### config.mk
export PLATFORM = asap7
export DESIGN_NAME = auto_load_seq_flat
export DESIGN_NICKNAME = d
export VERILOG_FILES = /design/src/rtl/auto_load_seq_if.sv /design/src/rtl/auto_load_seq.sv /design/src/flat_wrapper.sv
export SDC_FILE = /design/constraint.sdc
export NUM_CORES = 1
export LEC_CHECK = 0
export ABC_AREA = 1
export BUFFER_PORTS_ARGS = -buffer_cell BUFx2_ASAP7_75t_R
export CORE_UTILIZATION = 33
export CORNER = WC
export DETAILED_ROUTE_END_ITERATION = 8
export HOLD_SLACK_MARGIN = 8.0
export PLACE_DENSITY_LB_ADDON = 0.15
export REMOVE_ABC_BUFFERS = 1
export SLEW_MARGIN = 10
export SYNTH_ARGS = -nofsm -noshare
export SYNTH_HDL_FRONTEND = slang
export SYNTH_SLANG_ARGS = --single-unit
### constraint.sdc
# times in ps, capacitances in fF
create_clock -name CLK -period 560 [get_ports CLK]
set_input_delay 28 -clock CLK [delete_from_list [all_inputs] [get_ports CLK]]
set_output_delay 28 -clock CLK [all_outputs]
set_load 2 [all_outputs]
### src/rtl/auto_load_seq_if.sv
// Bundle between the auto-load sequencer and its environment (start logic
// plus serial-PROM read engine).
//
// Handshake: the sequencer pulses EXECUTE for exactly one cycle with AL_ADDR
// valid in that same cycle. The read engine answers by raising BUSY within
// one cycle and holding it while the word is read. Then it drops BUSY to
// signal that the word is finished. AL_DONE is a level from the engine. The
// sequencer clears it by pulsing CLR_AL_DONE once at the start of each
// sequence.
interface auto_load_seq_if #(
  parameter int ADDR_W = 6
);
  logic              START;
  logic              BUSY;
  logic              AL_DONE;
  logic              AL_ENA;
  logic [ADDR_W-1:0] AL_ADDR;
  logic              EXECUTE;
  logic              CLR_AL_DONE;
  logic              COMPLETED;
  logic              ABORTED;
  logic              TMO_ERR;
  logic [3:0]        RETRY_CNT;
  logic [3:0]        DBG_STATE;

  // Sequencer side
  modport master (
    input  START, BUSY, AL_DONE,
    output AL_ENA, AL_ADDR, EXECUTE, CLR_AL_DONE,
           COMPLETED, ABORTED, TMO_ERR, RETRY_CNT, DBG_STATE
  );

  // Start logic / read engine side
  modport slave (
    output START, BUSY, AL_DONE,
    input  AL_ENA, AL_ADDR, EXECUTE, CLR_AL_DONE,
           COMPLETED, ABORTED, TMO_ERR, RETRY_CNT, DBG_STATE
  );
endinterface

### src/rtl/auto_load_seq.sv
// Auto-load sequencer: reads words START_ADDR..MAX_ADDR from the PROM read
// engine, one EXECUTE per word. It retries on a BUSY timeout, checks for an
// early abort, and waits for the final AL_DONE. All outputs are registered
// and decoded from the next state, so they line up with the state they
// describe.
module auto_load_seq #(
  parameter int ADDR_W     = 6,
  parameter int START_ADDR = 0,
  parameter int MAX_ADDR   = 33,
  parameter int TMO_CYC    = 255,
  parameter int MAX_RETRY  = 2,
  parameter int ABORT_ALL  = 0
) (
  input logic             CLK,
  input logic             RST,
  auto_load_seq_if.master bus
);

  localparam int TMO_W    = (TMO_CYC < 1) ? 1 : $clog2(TMO_CYC + 1);
  localparam int TMO_LAST = (TMO_CYC > 0) ? TMO_CYC - 1 : 0;

  localparam logic [ADDR_W-1:0] START_A = ADDR_W'(START_ADDR);
  localparam logic [ADDR_W-1:0] MAX_A   = ADDR_W'(MAX_ADDR);
  localparam logic [3:0]        RETRY_M = 4'(MAX_RETRY);
  localparam logic [TMO_W-1:0]  TMO_HIT = TMO_W'(TMO_LAST);
  localparam logic [TMO_W-1:0]  TMO_SAT = TMO_W'(TMO_CYC);

  typedef enum logic [3:0] {
    S_IDLE      = 4'd0,
    S_CLEAR     = 4'd1,
    S_ISSUE     = 4'd2,
    S_HOLD      = 4'd3,
    S_WAIT_BUSY = 4'd4,
    S_CHECK     = 4'd5,
    S_WAIT_DONE = 4'd6,
    S_FIN_OK    = 4'd7,
    S_FIN_ABORT = 4'd8,
    S_FIN_ERR   = 4'd9
  } state_t;

  state_t            r_state;
  state_t            w_next;
  logic              w_addr_inc;
  logic              w_retry_inc;
  logic              w_tmo_hit;
  logic              w_waiting;

  logic [ADDR_W-1:0] r_addr;
  logic [3:0]        r_retry;
  logic [TMO_W-1:0]  r_tmo;
  logic              r_al_ena;
  logic              r_execute;
  logic              r_clr;
  logic              r_completed;
  logic              r_aborted;
  logic              r_tmo_err;

  // The timeout only counts in the two wait states, and only when timeouts
  // are enabled.
  assign w_tmo_hit = (TMO_CYC != 0) && (r_tmo == TMO_HIT);
  assign w_waiting = (r_state == S_WAIT_BUSY && bus.BUSY) ||
                     (r_state == S_WAIT_DONE && !bus.AL_DONE);

  // Next-state decode plus the datapath strobes for address and retry updates.
  always_comb begin
    w_next      = r_state;
    w_addr_inc  = 1'b0;
    w_retry_inc = 1'b0;
    case (r_state)
      S_IDLE:      if (bus.START) w_next = S_CLEAR;
      S_CLEAR:     w_next = S_ISSUE;
      S_ISSUE:     w_next = S_HOLD;
      S_HOLD:      w_next = S_WAIT_BUSY;
      S_WAIT_BUSY: begin
        if (!bus.BUSY) begin
          w_next = S_CHECK;
        end else if (w_tmo_hit) begin
          if (r_retry < RETRY_M) begin
            w_next      = S_ISSUE;
            w_retry_inc = 1'b1;
          end else begin
            w_next = S_FIN_ERR;
          end
        end
      end
      S_CHECK: begin
        // The final word takes priority: AL_DONE here is the normal ending.
        if (r_addr == MAX_A) begin
          w_next = S_WAIT_DONE;
        end else if (bus.AL_DONE && ((ABORT_ALL != 0) || (r_addr == START_A))) begin
          w_next = S_FIN_ABORT;
        end else begin
          w_next     = S_ISSUE;
          w_addr_inc = 1'b1;
        end
      end
      S_WAIT_DONE: begin
        if (bus.AL_DONE)     w_next = S_FIN_OK;
        else if (w_tmo_hit)  w_next = S_FIN_ERR;
      end
      S_FIN_OK, S_FIN_ABORT, S_FIN_ERR: if (!bus.START) w_next = S_IDLE;
      default:     w_next = S_IDLE;
    endcase
  end

  // State register.
  always_ff @(posedge CLK or posedge RST) begin
    if (RST) r_state <= S_IDLE;
    else     r_state <= w_next;
  end

  // Address and retry counter; the address holds in Fin states for diagnosis.
  always_ff @(posedge CLK or posedge RST) begin
    if (RST) begin
      r_addr  <= START_A;
      r_retry <= 4'd0;
    end else if (w_next == S_CLEAR) begin
      r_addr  <= START_A;
      r_retry <= 4'd0;
    end else if (w_addr_inc) begin
      r_addr  <= r_addr + 1'b1;
      r_retry <= 4'd0;
    end else if (w_retry_inc) begin
      r_retry <= r_retry + 1'b1;
    end
  end

  // Consecutive-wait counter, saturating, cleared outside the wait states.
  always_ff @(posedge CLK or posedge RST) begin
    if (RST) begin
      r_tmo <= '0;
    end else if (w_waiting) begin
      if (r_tmo != TMO_SAT) r_tmo <= r_tmo + 1'b1;
    end else begin
      r_tmo <= '0;
    end
  end

  // Moore outputs registered from the next state.
  always_ff @(posedge CLK or posedge RST) begin
    if (RST) begin
      r_al_ena    <= 1'b0;
      r_execute   <= 1'b0;
      r_clr       <= 1'b0;
      r_completed <= 1'b0;
      r_aborted   <= 1'b0;
      r_tmo_err   <= 1'b0;
    end else begin
      r_al_ena    <= (w_next != S_IDLE);
      r_execute   <= (w_next == S_ISSUE);
      r_clr       <= (w_next == S_CLEAR);
      r_completed <= (w_next == S_FIN_OK);
      r_aborted   <= (w_next == S_FIN_ABORT);
      r_tmo_err   <= (w_next == S_FIN_ERR);
    end
  end

  assign bus.AL_ENA      = r_al_ena;
  assign bus.AL_ADDR     = r_addr;
  assign bus.EXECUTE     = r_execute;
  assign bus.CLR_AL_DONE = r_clr;
  assign bus.COMPLETED   = r_completed;
  assign bus.ABORTED     = r_aborted;
  assign bus.TMO_ERR     = r_tmo_err;
  assign bus.RETRY_CNT   = r_retry;
  assign bus.DBG_STATE   = r_state;

`ifndef SYNTHESIS
  string w_state_name;
  // Readable state name for waveform viewers.
  always_comb w_state_name = r_state.name();
`endif

endmodule

### src/flat_wrapper.sv
// flat-port wrapper written by rule: the top's interface ports become plain ports
module auto_load_seq_flat 
#(
  parameter int ADDR_W     = 6,
  parameter int START_ADDR = 0,
  parameter int MAX_ADDR   = 33,
  parameter int TMO_CYC    = 255,
  parameter int MAX_RETRY  = 2,
  parameter int ABORT_ALL  = 0
)
  (CLK, RST, bus_START, bus_BUSY, bus_AL_DONE, bus_AL_ENA, bus_AL_ADDR, bus_EXECUTE, bus_CLR_AL_DONE, bus_COMPLETED, bus_ABORTED, bus_TMO_ERR, bus_RETRY_CNT, bus_DBG_STATE);
  auto_load_seq_if #(.ADDR_W(ADDR_W)) bus_i ();
  input logic CLK;
  input logic RST;
  input wire logic [$bits(bus_i.START)-1:0] bus_START;
  input wire logic [$bits(bus_i.BUSY)-1:0] bus_BUSY;
  input wire logic [$bits(bus_i.AL_DONE)-1:0] bus_AL_DONE;
  output wire logic [$bits(bus_i.AL_ENA)-1:0] bus_AL_ENA;
  output wire logic [$bits(bus_i.AL_ADDR)-1:0] bus_AL_ADDR;
  output wire logic [$bits(bus_i.EXECUTE)-1:0] bus_EXECUTE;
  output wire logic [$bits(bus_i.CLR_AL_DONE)-1:0] bus_CLR_AL_DONE;
  output wire logic [$bits(bus_i.COMPLETED)-1:0] bus_COMPLETED;
  output wire logic [$bits(bus_i.ABORTED)-1:0] bus_ABORTED;
  output wire logic [$bits(bus_i.TMO_ERR)-1:0] bus_TMO_ERR;
  output wire logic [$bits(bus_i.RETRY_CNT)-1:0] bus_RETRY_CNT;
  output wire logic [$bits(bus_i.DBG_STATE)-1:0] bus_DBG_STATE;
  assign bus_i.START = bus_START;
  assign bus_i.BUSY = bus_BUSY;
  assign bus_i.AL_DONE = bus_AL_DONE;
  assign bus_AL_ENA = bus_i.AL_ENA;
  assign bus_AL_ADDR = bus_i.AL_ADDR;
  assign bus_EXECUTE = bus_i.EXECUTE;
  assign bus_CLR_AL_DONE = bus_i.CLR_AL_DONE;
  assign bus_COMPLETED = bus_i.COMPLETED;
  assign bus_ABORTED = bus_i.ABORTED;
  assign bus_TMO_ERR = bus_i.TMO_ERR;
  assign bus_RETRY_CNT = bus_i.RETRY_CNT;
  assign bus_DBG_STATE = bus_i.DBG_STATE;
  auto_load_seq #(.ADDR_W(ADDR_W), .START_ADDR(START_ADDR), .MAX_ADDR(MAX_ADDR), .TMO_CYC(TMO_CYC), .MAX_RETRY(MAX_RETRY), .ABORT_ALL(ABORT_ALL)) u_core (.CLK(CLK), .RST(RST), .bus(bus_i));
endmodule
---- Word-level counts from Yosys, hierarchy flattened ----
Index checks and enable logic that the tools add are counted.
Widths: inputs -> output; s select.
word-level totals
  register bits after elaboration ......... 28
  bits in latches ......................... 0
  memory bits (writable) .................. 0
  ROM bits ................................ 0
  input port bits ......................... 5
  output and inout bits ................... 20
  word-level logic and storage cells ...... 67
  memories ................................ 0
cells by class
  $add $sub $neg .......................... 3
  $mul .................................... 0
  divide/modulo/power cells ............... 0
  $lt $le $gt $ge ......................... 1
  equal/unequal tests ..................... 18
  shift-type cells ........................ 0
  muxes and demuxes ....................... 24
  bitwise operators ....................... 0
  reduce and logical (&&, ||, !) cells .... 11
operators by type and width
  cell                 count
  $mux 4               12
  $pmux 4 s8           1
  $eq 4x3->1 const B   5
  $eq 4x4->1 const B   4
  $mux 8               2
  $eq 4x2->1 const B   3
  $mux 6               2
  $add 8x1->8 const B  1
  $eq 4x1->1 const B   2
  $eq 8x8->1 const B   1
  $ne 8x8->1 const B   1
  $mux 1               7
  $add 6x1->6 const B  1
  $eq 6x6->1 const B   1
  $logic_not 6->1      1
  $add 4x1->4 const B  1
  $logic_not 4->1      1
  $lt 4x2->1 const B   1
  $reduce_bool 4->1    1
  $logic_and 1x1->1    3
  $reduce_bool 3->1    1
  $reduce_or 3->1      1
  $ne 2x2->1 const B   1
  $reduce_bool 2->1    1
  2 further kinds      2

---- Logic depth before layout (Yosys ltp) ----
Gate-level depths: netlist of run 1.
  depth after elaboration ................. 8
  gate-level depth with buffers ........... 11
  gate-level depth less buffers ........... 10

---- Worst setup path before layout of run 1 ----
Ideal clock, no wire load.
  kind .................................... flip-flop to flip-flop
  start ................................... register u_core.r_state[2], in the netlist u_core.bus.DBG_STATE[2]
  end ..................................... register u_core.r_al_ena, in the netlist u_core.bus.AL_ENA
  setup time .............................. 34.9 ps
  arrival ................................. 382.5 ps
  data required time ...................... 525.1 ps
  slack ................................... 142.6 ps
  cell stages (with the launch flop) ...... 10
  buffers on the path ..................... 0
  period minus slack after synthesis ...... 417.4 ps
  cell sequence ........................... DFFASRHQNx1 -> INVx3 -> NAND2x2 -> NOR3x1 -> NOR2x2 -> NOR2x1 -> AOI21x1 -> NAND2x1 -> INVx2 -> NAND2x2
between the ends
  longest elaborated chain between the ends .. 4
  elaborated cells between the ends (all ways) .. 19
  classes of those cells .................. eq/ne: 9; mux: 7; reduce/logical: 3
RTL lines
  item                                           RTL line              text
  from (decl)                                    auto_load_seq.sv:41   state_t r_state;
  from (signal assigned)                         auto_load_seq.sv:109  else r_state <= w_next;
  $eq 4x3->1, or another cell as far along       auto_load_seq.sv:69   case (r_state)
  $reduce_or 3->1, or another cell as far along  auto_load_seq.sv:69
  $pmux 4 s8 (*)                                 auto_load_seq.sv:69
  $reduce_bool 4->1 (*)                          auto_load_seq.sv:149  r_al_ena <= (w_next != S_IDLE);
  to (signal assigned)                           auto_load_seq.sv:149
  to (decl)                                      auto_load_seq.sv:51   logic r_al_ena;
Mark *: on every way between the ends. The rest lies on a longest branch, timed or not.
A chain may end at the register's enable or synchronous reset.

---- Worst setup path after layout of run 1 ----
  start ................................... register u_core.r_state[1], in the netlist u_core.bus.DBG_STATE[1]
  end ..................................... register u_core.r_execute, in the netlist u_core.bus.EXECUTE
between the ends
  longest elaborated chain between the ends .. 4
  elaborated cells between the ends (all ways) .. 19
  classes of those cells .................. eq/ne: 10; mux: 7; reduce/logical: 2
RTL lines
  item                                           RTL line              text
  $eq 4x3->1, or another cell as far along       auto_load_seq.sv:69
  $reduce_or 3->1, or another cell as far along  auto_load_seq.sv:69
  $pmux 4 s8 (*)                                 auto_load_seq.sv:69
  $eq 4x2->1 (*)                                 auto_load_seq.sv:150  r_execute <= (w_next == S_ISSUE);
  to (signal assigned)                           auto_load_seq.sv:150
  to (decl)                                      auto_load_seq.sv:52   logic r_execute;
Marked as above.

==> results of run 1 <==
-- critical path: stages, from the launching register on --
cell         delay, ps
DFFASRHQNx1        161
INVx5               34
NAND2x2             35
NOR3x1              43
NOR2x2              44
NOR2x1              29
AOI21x1             37
NAND2x1             32
NOR3x1              20
-- kinds of logic (layout without fill, tap and decap cells) --
logic type | after synthesis | count (layout)
AO/OA/AOI/OAI | 42 | 42
XOR/XNOR | 4 | 4
buffers and inverters | 47 | 74
flip-flops | 28 | 28
other | 1 | 28
AND/OR/NAND/NOR | 85 | 85
-- stage by stage --
stage	worst slack (ps)	utilization
detailed placement	99.9	0.396
floorplan	128	-
CTS	88.1	0.402
finish	93.1	0.402
global route	69.8	0.402
global placement	108	0.396
-- repair_timing --
| action | CTS | global route |
|---|---|---|
| hold buffers | 2 | 0 |
| endpoints found under the hold margin | 29 | 0 |
| gates resized for setup | 0 | 0 |
| setup buffers | 0 | 0 |
-- synth_stat cells --
master	number	area [sq um]
AND4x1	1	0.102
INVx5	2	0.204
OR3x1	3	0.262
NOR2x2	5	0.729
AND2x2	2	0.175
INVx1	36	1.57
AND2x4	3	0.437
NOR3x1	5	0.802
OAI22x1	1	0.146
NAND2x2	9	1.31
AO21x1	9	0.787
INVx3	2	0.146
OA211x2	1	0.117
AND3x1	4	0.350
INVx2	4	0.233
NAND2x1	18	1.57
OR4x1	1	0.102
NOR2x1	29	2.54
NAND3x1	5	0.802
OA21x2	3	0.306
BUFx6f	2	0.292
XOR2x2	3	0.481
OAI21x1	8	0.933
AO21x2	1	0.102
AOI211x1	1	0.175
DFFASRHQNx1	28	10.6
TIEHIx1	1	0.0437
AOI21x1	18	2.10
XNOR2x2	1	0.160
BUFx2	1	0.0729
-- flip-flops by register name, indices dropped and copies added, names as in the netlist --
signal	cells
u_core.bus.CLR_AL_DONE	1
u_core.bus.EXECUTE	1
u_core.bus.AL_ADDR	6
u_core.r_tmo	8
u_core.bus.AL_ENA	1
u_core.bus.DBG_STATE	4
u_core.bus.ABORTED	1
u_core.bus.COMPLETED	1
u_core.bus.RETRY_CNT	4
u_core.bus.TMO_ERR	1
-- metal layers --
layer,GRT usage,routed length (microns),vias to the layer above
M7,0,0,-
M6,0,0,0
M5,0.0115,12,0
M4,0.0170,27,16
M3,0.0947,223,52
M2,0.111,196,960
M1,-,-,718
-- layout make-up --
cell class,count,area share
sequential,28,0.324
timing repair buffer,26,0.0579
multi-input combinational,131,0.443
tie,28,0.0374
tap,66,0.0588
inverter,44,0.0664
clock buffer,4,0.0120
-- power breakdown --
part,internal (mW),switching [mW],leakage [nW],total [mW]
Sequential,0.0455,0.0161,54.8,0.0616
Combinational,0.0487,0.0848,259,0.134
Clock,0.00906,0.0135,6.13,0.0226
-- final timing paths --
| path | to | cells past startpoint | startpoint |
|---|---|---|---|
| max | u_core.bus.EXECUTE | 8 | u_core.bus.DBG_STATE[1] |
| max in group asynchronous | u_core.bus.AL_ENA | 3 | RST |
| min reg2reg | u_core.bus.RETRY_CNT[1] | 1 | u_core.bus.RETRY_CNT[1] |
| min | u_core.bus.CLR_AL_DONE | 3 | RST |
| min in group CLK | u_core.bus.DBG_STATE[3] | 5 | bus_START |
| max reg2reg | u_core.bus.EXECUTE | 8 | u_core.bus.DBG_STATE[1] |
==> impl_metrics.tcl, run 1 <==
set metrics [dict create \
    synth-adder-area-share 0 \
    synth_cells 207 \
    power.leakage_nw 320 \
    post-route-drc-count 0 \
    maxSlewViolCount 0 \
    fp.dieH_microns 11.2 \
    tightest_slew_ps 188 \
    grt_pass1_wl_microns 774 \
    dp.cells 321 \
    timing.hold.ws_ps 8.98 \
    max-cap-violations 0 \
    synthSimpleGateAreaFrac 0.332 \
    track_usage 0.0481 \
    synth_area_per_cell_sq_um 0.134 \
    grt_max_degree 29 \
    multi_input_area_sq_um 14.5 \
    seq_area_frac_synth 0.384 \
    synth.lib_cells_used.distinct 30 \
    worstPathRequired_ps 610 \
    path_clk_slew_ps 73 \
    fmax_ghz 2.14 \
    wl_per_cell_microns 1.41 \
    layout-drive-gt1-share 0.257 \
    grt_overflow 0 \
    first_iter_violations 10 \
    nFillCells 444 \
    firstDrtPassIters 2 \
    worstSetupPathType "register to register" \
    hp-class "primary input to asynchronous set/reset pin" \
    cts_tree "built" \
    numCtsBuffers 3 \
    tns_ps 0 \
    critPathLaunchType "register" \
    cts_buffer_depth 2 \
    grt_pass1_vias 1670 \
    syn_to_final_growth_pct 18.2 \
    clock_sinks 28 \
    row_count 33 \
    ys_ff_latch 28 \
    core_area_sq_um 81.3 \
    maxSlewHeadroom 0.413 \
    fin_cells 327 \
    placed_cell_area_sq_um 32.2 \
    endpoint_kind "register" \
    num-nets-final 267 \
    netlist_area_sq_um 27.7 \
    rsz0062_at_grt "no" \
    synth_xor_area_frac 0.0232 \
    wl_microns 460 \
    ant_nets 0 \
    gp_congestion 0.545 \
    power_per_cell_area_nw_per_um2 6660 \
    io_pins 25 \
    h-tree-depth 1 \
    final_common_cell "INVx1" \
    n_antenna_cell 0 \
    cts-root-buf "BUFx2" \
    chipWidth_microns 11.2 \
    synth_comb_area_leader "simple AND/OR/NAND/NOR gates" \
    die-area_sq_um 124 \
    setup_viol 0 \
    portBuffers 24 \
    initial_core_util 0.340 \
    synth_compound_area_frac 0.169 \
    yosys_warnings 1 \
    stdcell_area_sq_um 32.7 \
    r2r_setup_slack_ps 93 \
    post-route-period-util 0.834 \
    period_needed_ps 467 \
    finalClockSkew_ps 9.01 \
    final_cell_mix "35 x INVx1, 29 x NOR2x1, 29 x BUFx2" \
    vias 1746 \
    power.total_mw 0.218 \
    viasPerCell 5.34 \
    dp_hpwl_microns 375 \
    hold_viol_final 0 \
    clock_latency_ps 78 \
    status "completed" \
    worst_ep_arrival_time_ps 517 \
    ir_worst_vdd_uv 1890 \
    crit_fanout 8 \
    ff_latch_area_sq_um 10.6 \
]
(Power assumes the default switching activity.)
==> run 2, diff against run 1 <==
==> constraint.sdc (replaced) <==
# times in ps, capacitances in fF
create_clock -name CLK -period 430 [get_ports CLK]
set_input_delay 21.5 -clock CLK [delete_from_list [all_inputs] [get_ports CLK]]
set_output_delay 21.5 -clock CLK [all_outputs]
set_load 2 [all_outputs]
==> impl_metrics.tcl, run 2 (synthesized netlist as in run 1, its figures left out) <==
set metrics [dict create \
    hold_viol_final 0 \
    final_cell_mix "46 x BUFx2, 34 x INVx1, 29 x NOR2x1" \
    highest_layer "M5" \
    firstDrtPassIters 2 \
    reg2reg_depth 7 \
    clock_latency_ps 78 \
    syn_to_final_growth_pct 25.7 \
    wl_microns 468 \
    holdPathEnd "u_core.bus.DBG_STATE[0]" \
    maxSlewHeadroom 0.416 \
    grt_pass1_wl_microns 778 \
    drt-m2-wl_microns 206 \
    ir_worst_vdd_uv 3040 \
    layout-drive-gt1-share 0.322 \
    fin_ws_ps 12.9 \
    core_area_sq_um 81.3 \
    grt_pass1_vias 1724 \
    hold_depth 5 \
    chipWidth_microns 11.2 \
    path_clk_slew_ps 74 \
    status "completed" \
    power_per_cell_area_nw_per_um2 9000 \
    worst_ep_arrival_time_ps 471 \
    utilization 0.428 \
    crit_fanout 8 \
    portBuffers 24 \
    cts_tree "built" \
    fp.dieH_microns 11.2 \
    grt_overflow 0 \
    hp-class "primary input to register" \
    vias 1869 \
    row_count 33 \
    h-tree-depth 1 \
    power.total_mw 0.313 \
    worstPathRequired_ps 484 \
    largest-register "u_core.r_tmo" \
    viasPerCell 5.36 \
    gp_congestion 0.539 \
    cts_buffer_depth 2 \
    rr_endpoint "u_core.bus.AL_ADDR[2]" \
    io_pins 25 \
    wl_per_cell_microns 1.34 \
    first_iter_violations 18 \
    wl_m4_microns 25 \
    largest_reg_flops 8 \
    timing.hold.ws_ps 14.8 \
    track_usage 0.0482 \
    endpoint_kind "register" \
    period_needed_ps 417 \
    n_antenna_cell 0 \
    num-nets-final 289 \
    post-route-drc-count 0 \
    wl_m3_microns 221 \
    post-route-period-util 0.970 \
    rsz0062_at_grt "yes" \
    ant_nets 0 \
    cts-root-buf "BUFx2" \
    worstSetupPathType "register to register" \
    min-delay-start "bus_BUSY" \
    final_common_cell "BUFx2" \
    numCtsBuffers 3 \
    dp_hpwl_microns 383 \
    maxSlewViolCount 0 \
    initial_core_util 0.340 \
    dp_worst_setup_slack_ps 8.41 \
    r2r_start "u_core.bus.DBG_STATE[2]" \
    fin_cells 349 \
    clock_sinks 28 \
    max-cap-violations 0 \
    dp.cells 336 \
    die-area_sq_um 124 \
    grt_max_degree 29 \
    power.leakage_nw 360 \
    r2r_setup_slack_ps 13 \
    critPathLaunchType "register" \
    finalClockSkew_ps 8.80 \
    setup_viol 0 \
    tightest_slew_ps 187 \
    fmax_ghz 2.40 \
]
run 2: cell types whose count changed in the layout (fill, tap and decap cells not counted):
cell    delta
BUFx2     +17
BUFx6f     +4
BUFx3      +1
INVx1      -1
INVx2      +1
NOR3x1     -1
NOR3x2     +1
run 2: worst max-delay path by stage:
stage | cells after the start | slack (ps) | start | end
5_1_grt | 9 | -1 | u_core.r_tmo[2] | u_core.bus.AL_ENA
6_report | 7 | 13 | u_core.bus.DBG_STATE[2] | u_core.bus.AL_ADDR[2]
3_5_place_dp | 9 | 8 | u_core.bus.DBG_STATE[2] | u_core.bus.AL_ENA
2_1_floorplan | 8 | -2 | u_core.bus.DBG_STATE[1] | u_core.bus.EXECUTE
3_3_place_gp | 9 | 9 | u_core.bus.DBG_STATE[2] | u_core.bus.AL_ENA
4_1_cts | 9 | 4 | u_core.bus.DBG_STATE[2] | u_core.bus.AL_ENA
run 2: per-stage QoR:
stage | setup TNS (ps) | area (sq um)
detailed placement | 0 | 33.5
floorplan | -4.24 | 28.5
CTS | 0 | 34.1
finish | 0 | 34.8
global placement | 0 | 33.5
global route | -1.71 | 34.8
run 2: timing repair:
item	in CTS	in global routing
setup buffers	0	6
resized for setup	0	2
endpoints found under the hold margin	29	0
hold buffers	3	0
setup endpoints to repair	0	5
run 2: final cells by class:
cell class / instances / area [sq um]
clock buffers: 4 / 0.394
fillers: 434 / 46.5
inverters: 44 / 2.19
multi-input cells: 131 / 14.6
flip-flops and latches: 28 / 10.6
well taps: 66 / 1.92
tie cells: 28 / 1.22
repair buffers: 48 / 3.81
run 2: report_power, final:
part | internal (mW) | leakage (nW) | switching, mW
combinational | 0.0831 | 299 | 0.130
clock | 0.0118 | 6.13 | 0.0184
sequential | 0.0604 | 54.9 | 0.00883
total | 0.155 | 360 | 0.157
run 2: worst max-delay path: stages, from the launching register on:
cell and delay, ps:
DFFASRHQNx1 139, NOR2x2 55, AND2x4 46, AND2x4 32, NAND2x2 27, NAND2x2 36, BUFx2 42, OAI21x1 16
run 2: metal layers:
layer / up-vias / GRT usage
M3: 51 / 0.0944
M1: 761 / -
M4: 13 / 0.0137
M6: 0 / 0
M5: 0 / 0.0146
M7: - / 0
M2: 1044 / 0.112
==> run 3, diff against run 2 <==
--- a/config.mk
+++ b/config.mk
@@ -13,6 +13,7 @@
 export HOLD_SLACK_MARGIN = 8.0
 export PLACE_DENSITY_LB_ADDON = 0.15
 export REMOVE_ABC_BUFFERS = 1
+export SETUP_SLACK_MARGIN = 20.0
 export SLEW_MARGIN = 10
 export SYNTH_ARGS = -nofsm -noshare
 export SYNTH_HDL_FRONTEND = slang
==> impl_metrics.tcl, run 3 (synthesized netlist as in run 1, its figures left out) <==
set metrics [dict create \
    utilization 0.438 \
    first_iter_violations 17 \
    r2r_setup_slack_ps 23 \
    initial_core_util 0.340 \
    setup_viol 0 \
    ir_worst_vdd_uv 3110 \
    core_area_sq_um 81.3 \
    endpoint_kind "register" \
    largest-register "u_core.r_tmo" \
    path_clk_slew_ps 76 \
    r2r_start "u_core.bus.DBG_STATE[3]" \
    crit_fanout 7 \
    maxSlewViolCount 0 \
    dp.cells 336 \
    nFillCells 438 \
    rr_endpoint "u_core.bus.AL_ADDR[3]" \
    rsz0062_at_grt "yes" \
    tightest_slew_ps 187 \
    wl_per_cell_microns 1.32 \
    power.leakage_nw 373 \
    status "completed" \
    chipWidth_microns 11.2 \
    placed_cell_area_sq_um 33.5 \
    grt_max_degree 29 \
    final_common_cell "BUFx2" \
    grt_pass1_vias 1749 \
    post-route-drc-count 0 \
    maxSlewHeadroom 0.416 \
    cts_buffer_depth 2 \
    ff_latch_area_sq_um 10.6 \
    row_count 33 \
    period_needed_ps 407 \
    portBuffers 24 \
    worst_path_most_repeated_cell "AND2x4" \
    worstSetupPathType "register to register" \
    hold_viol_final 0 \
    multi_input_area_sq_um 14.8 \
    post-route-period-util 0.947 \
    h-tree-depth 1 \
    finalClockSkew_ps 8.93 \
    hp-class "primary input to register" \
    min-delay-start "bus_AL_DONE" \
    num-nets-final 297 \
    fp.dieH_microns 11.2 \
    io_pins 25 \
    fmax_ghz 2.46 \
    gp_congestion 0.539 \
    syn_to_final_growth_pct 28.6 \
    critPathLaunchType "register" \
    die-area_sq_um 124 \
    layout-drive-gt1-share 0.354 \
    cp_top_family "simple AND/OR/NAND/NOR gates" \
    cp.buffers_inverters 3 \
    n_antenna_cell 0 \
    track_usage 0.0486 \
    stdcell_area_sq_um 35.6 \
    max-cap-violations 0 \
    cts-root-buf "BUFx2" \
    wl_microns 473 \
    worstPathRequired_ps 491 \
    grt_pass1_wl_microns 786 \
    viasPerCell 5.34 \
    largest_reg_flops 8 \
    clock_latency_ps 78 \
    cts_tree "built" \
    clock_sinks 28 \
    holdPathEnd "u_core.bus.DBG_STATE[1]" \
    firstDrtPassIters 2 \
    fin_cells 357 \
    grt_overflow 0 \
    power.total_mw 0.321 \
    worst_ep_arrival_time_ps 469 \
    ant_nets 0 \
    slowest_delay_ps 111 \
    timing.hold.ws_ps 25.0 \
    numCtsBuffers 3 \
    vias 1907 \
    power_per_cell_area_nw_per_um2 9010 \
    final_cell_mix "50 x BUFx2, 32 x INVx1, 29 x NOR2x1" \
    dp_hpwl_microns 383 \
    path_cells "BUFx6f, INVx5, NOR2x2, AND2x4, AND2x4, NAND2x2, INVx1, AO21x1, AOI21x1" \
    reg2reg_depth 9 \
    hold_depth 5 \
    critPathSlowestCell "DFFASRHQNx1" \
]
[run 3: changes by cell type in the layout (fill, tap and decap cells not counted), sizes merged]
cell	before	now
BUF	52	59
NAND2	27	28
[run 3: worst max-delay path by stage]
| stage | from | end | slack, ps | cells after the start |
|---|---|---|---|---|
| after global placement | u_core.bus.DBG_STATE[2] | u_core.bus.AL_ENA | 9 | 9 |
| after global routing | u_core.bus.DBG_STATE[1] | u_core.bus.AL_ADDR[3] | 10 | 9 |
| after floorplan | u_core.bus.DBG_STATE[1] | u_core.bus.EXECUTE | -2 | 8 |
| final | u_core.bus.DBG_STATE[3] | u_core.bus.AL_ADDR[3] | 23 | 9 |
| after detailed placement | u_core.bus.DBG_STATE[2] | u_core.bus.AL_ENA | 8 | 9 |
| after CTS | u_core.bus.DBG_STATE[3] | u_core.bus.AL_ADDR[1] | 13 | 9 |
[run 3: worst register-to-register path, delay by kind of cell, from the launching register on]
kind,cells,stage delay (ps)
AOI/OAI and AO/OA,2,60
buffers and inverters,3,85
DFF,1,111
and+or+nand+nor,4,136
[run 3: cell type report]
cell class	count	share of cell area
Clock buffer	4	0.0111
Inverter	44	0.0623
Multi-Input combinational cell	132	0.417
Sequential cell	28	0.298
Tap cell	66	0.0541
Tie cell	28	0.0344
Timing Repair Buffer	55	0.123
[run 3: timing repair]
item                                    4_1_cts  5_1_grt
resized for setup                             0       10
setup buffers                                 4        9
gates cloned                                  0        1
hold buffers                                  3        0
endpoints found under the setup margin       10       11
pin swaps                                     1       11
endpoints found under the hold margin        29        0
[run 3: stage by stage]
step | setup slack, ps | setup TNS (ps)
3_5_place_dp | 8.41 | 0
2_1_floorplan | -2.25 | -4.24
6_report | 22.8 | 0
4_1_cts | 13.2 | 0
5_1_grt | 9.57 | 0
3_3_place_gp | 9.26 | 0
[run 3: power breakdown]
group	switching (mW)	internal [mW]	total, mW
clock	0.0182	0.0118	0.0301
sequential	0.00785	0.0604	0.0683
combinational	0.134	0.0882	0.222
total	0.160	0.160	0.321
[run 3: layer usage]
metal | routed length, microns | part of all wire | vias to the layer above | global-route usage
M4 | 23 | 0.049 | 13 | 0.0137
M1 | - | - | 778 | -
M7 | 0 | 0 | - | 0
M6 | 0 | 0 | 0 | 0
M3 | 228 | 0.48 | 46 | 0.0964
M5 | 14 | 0.030 | 0 | 0.0146
M2 | 206 | 0.44 | 1070 | 0.112
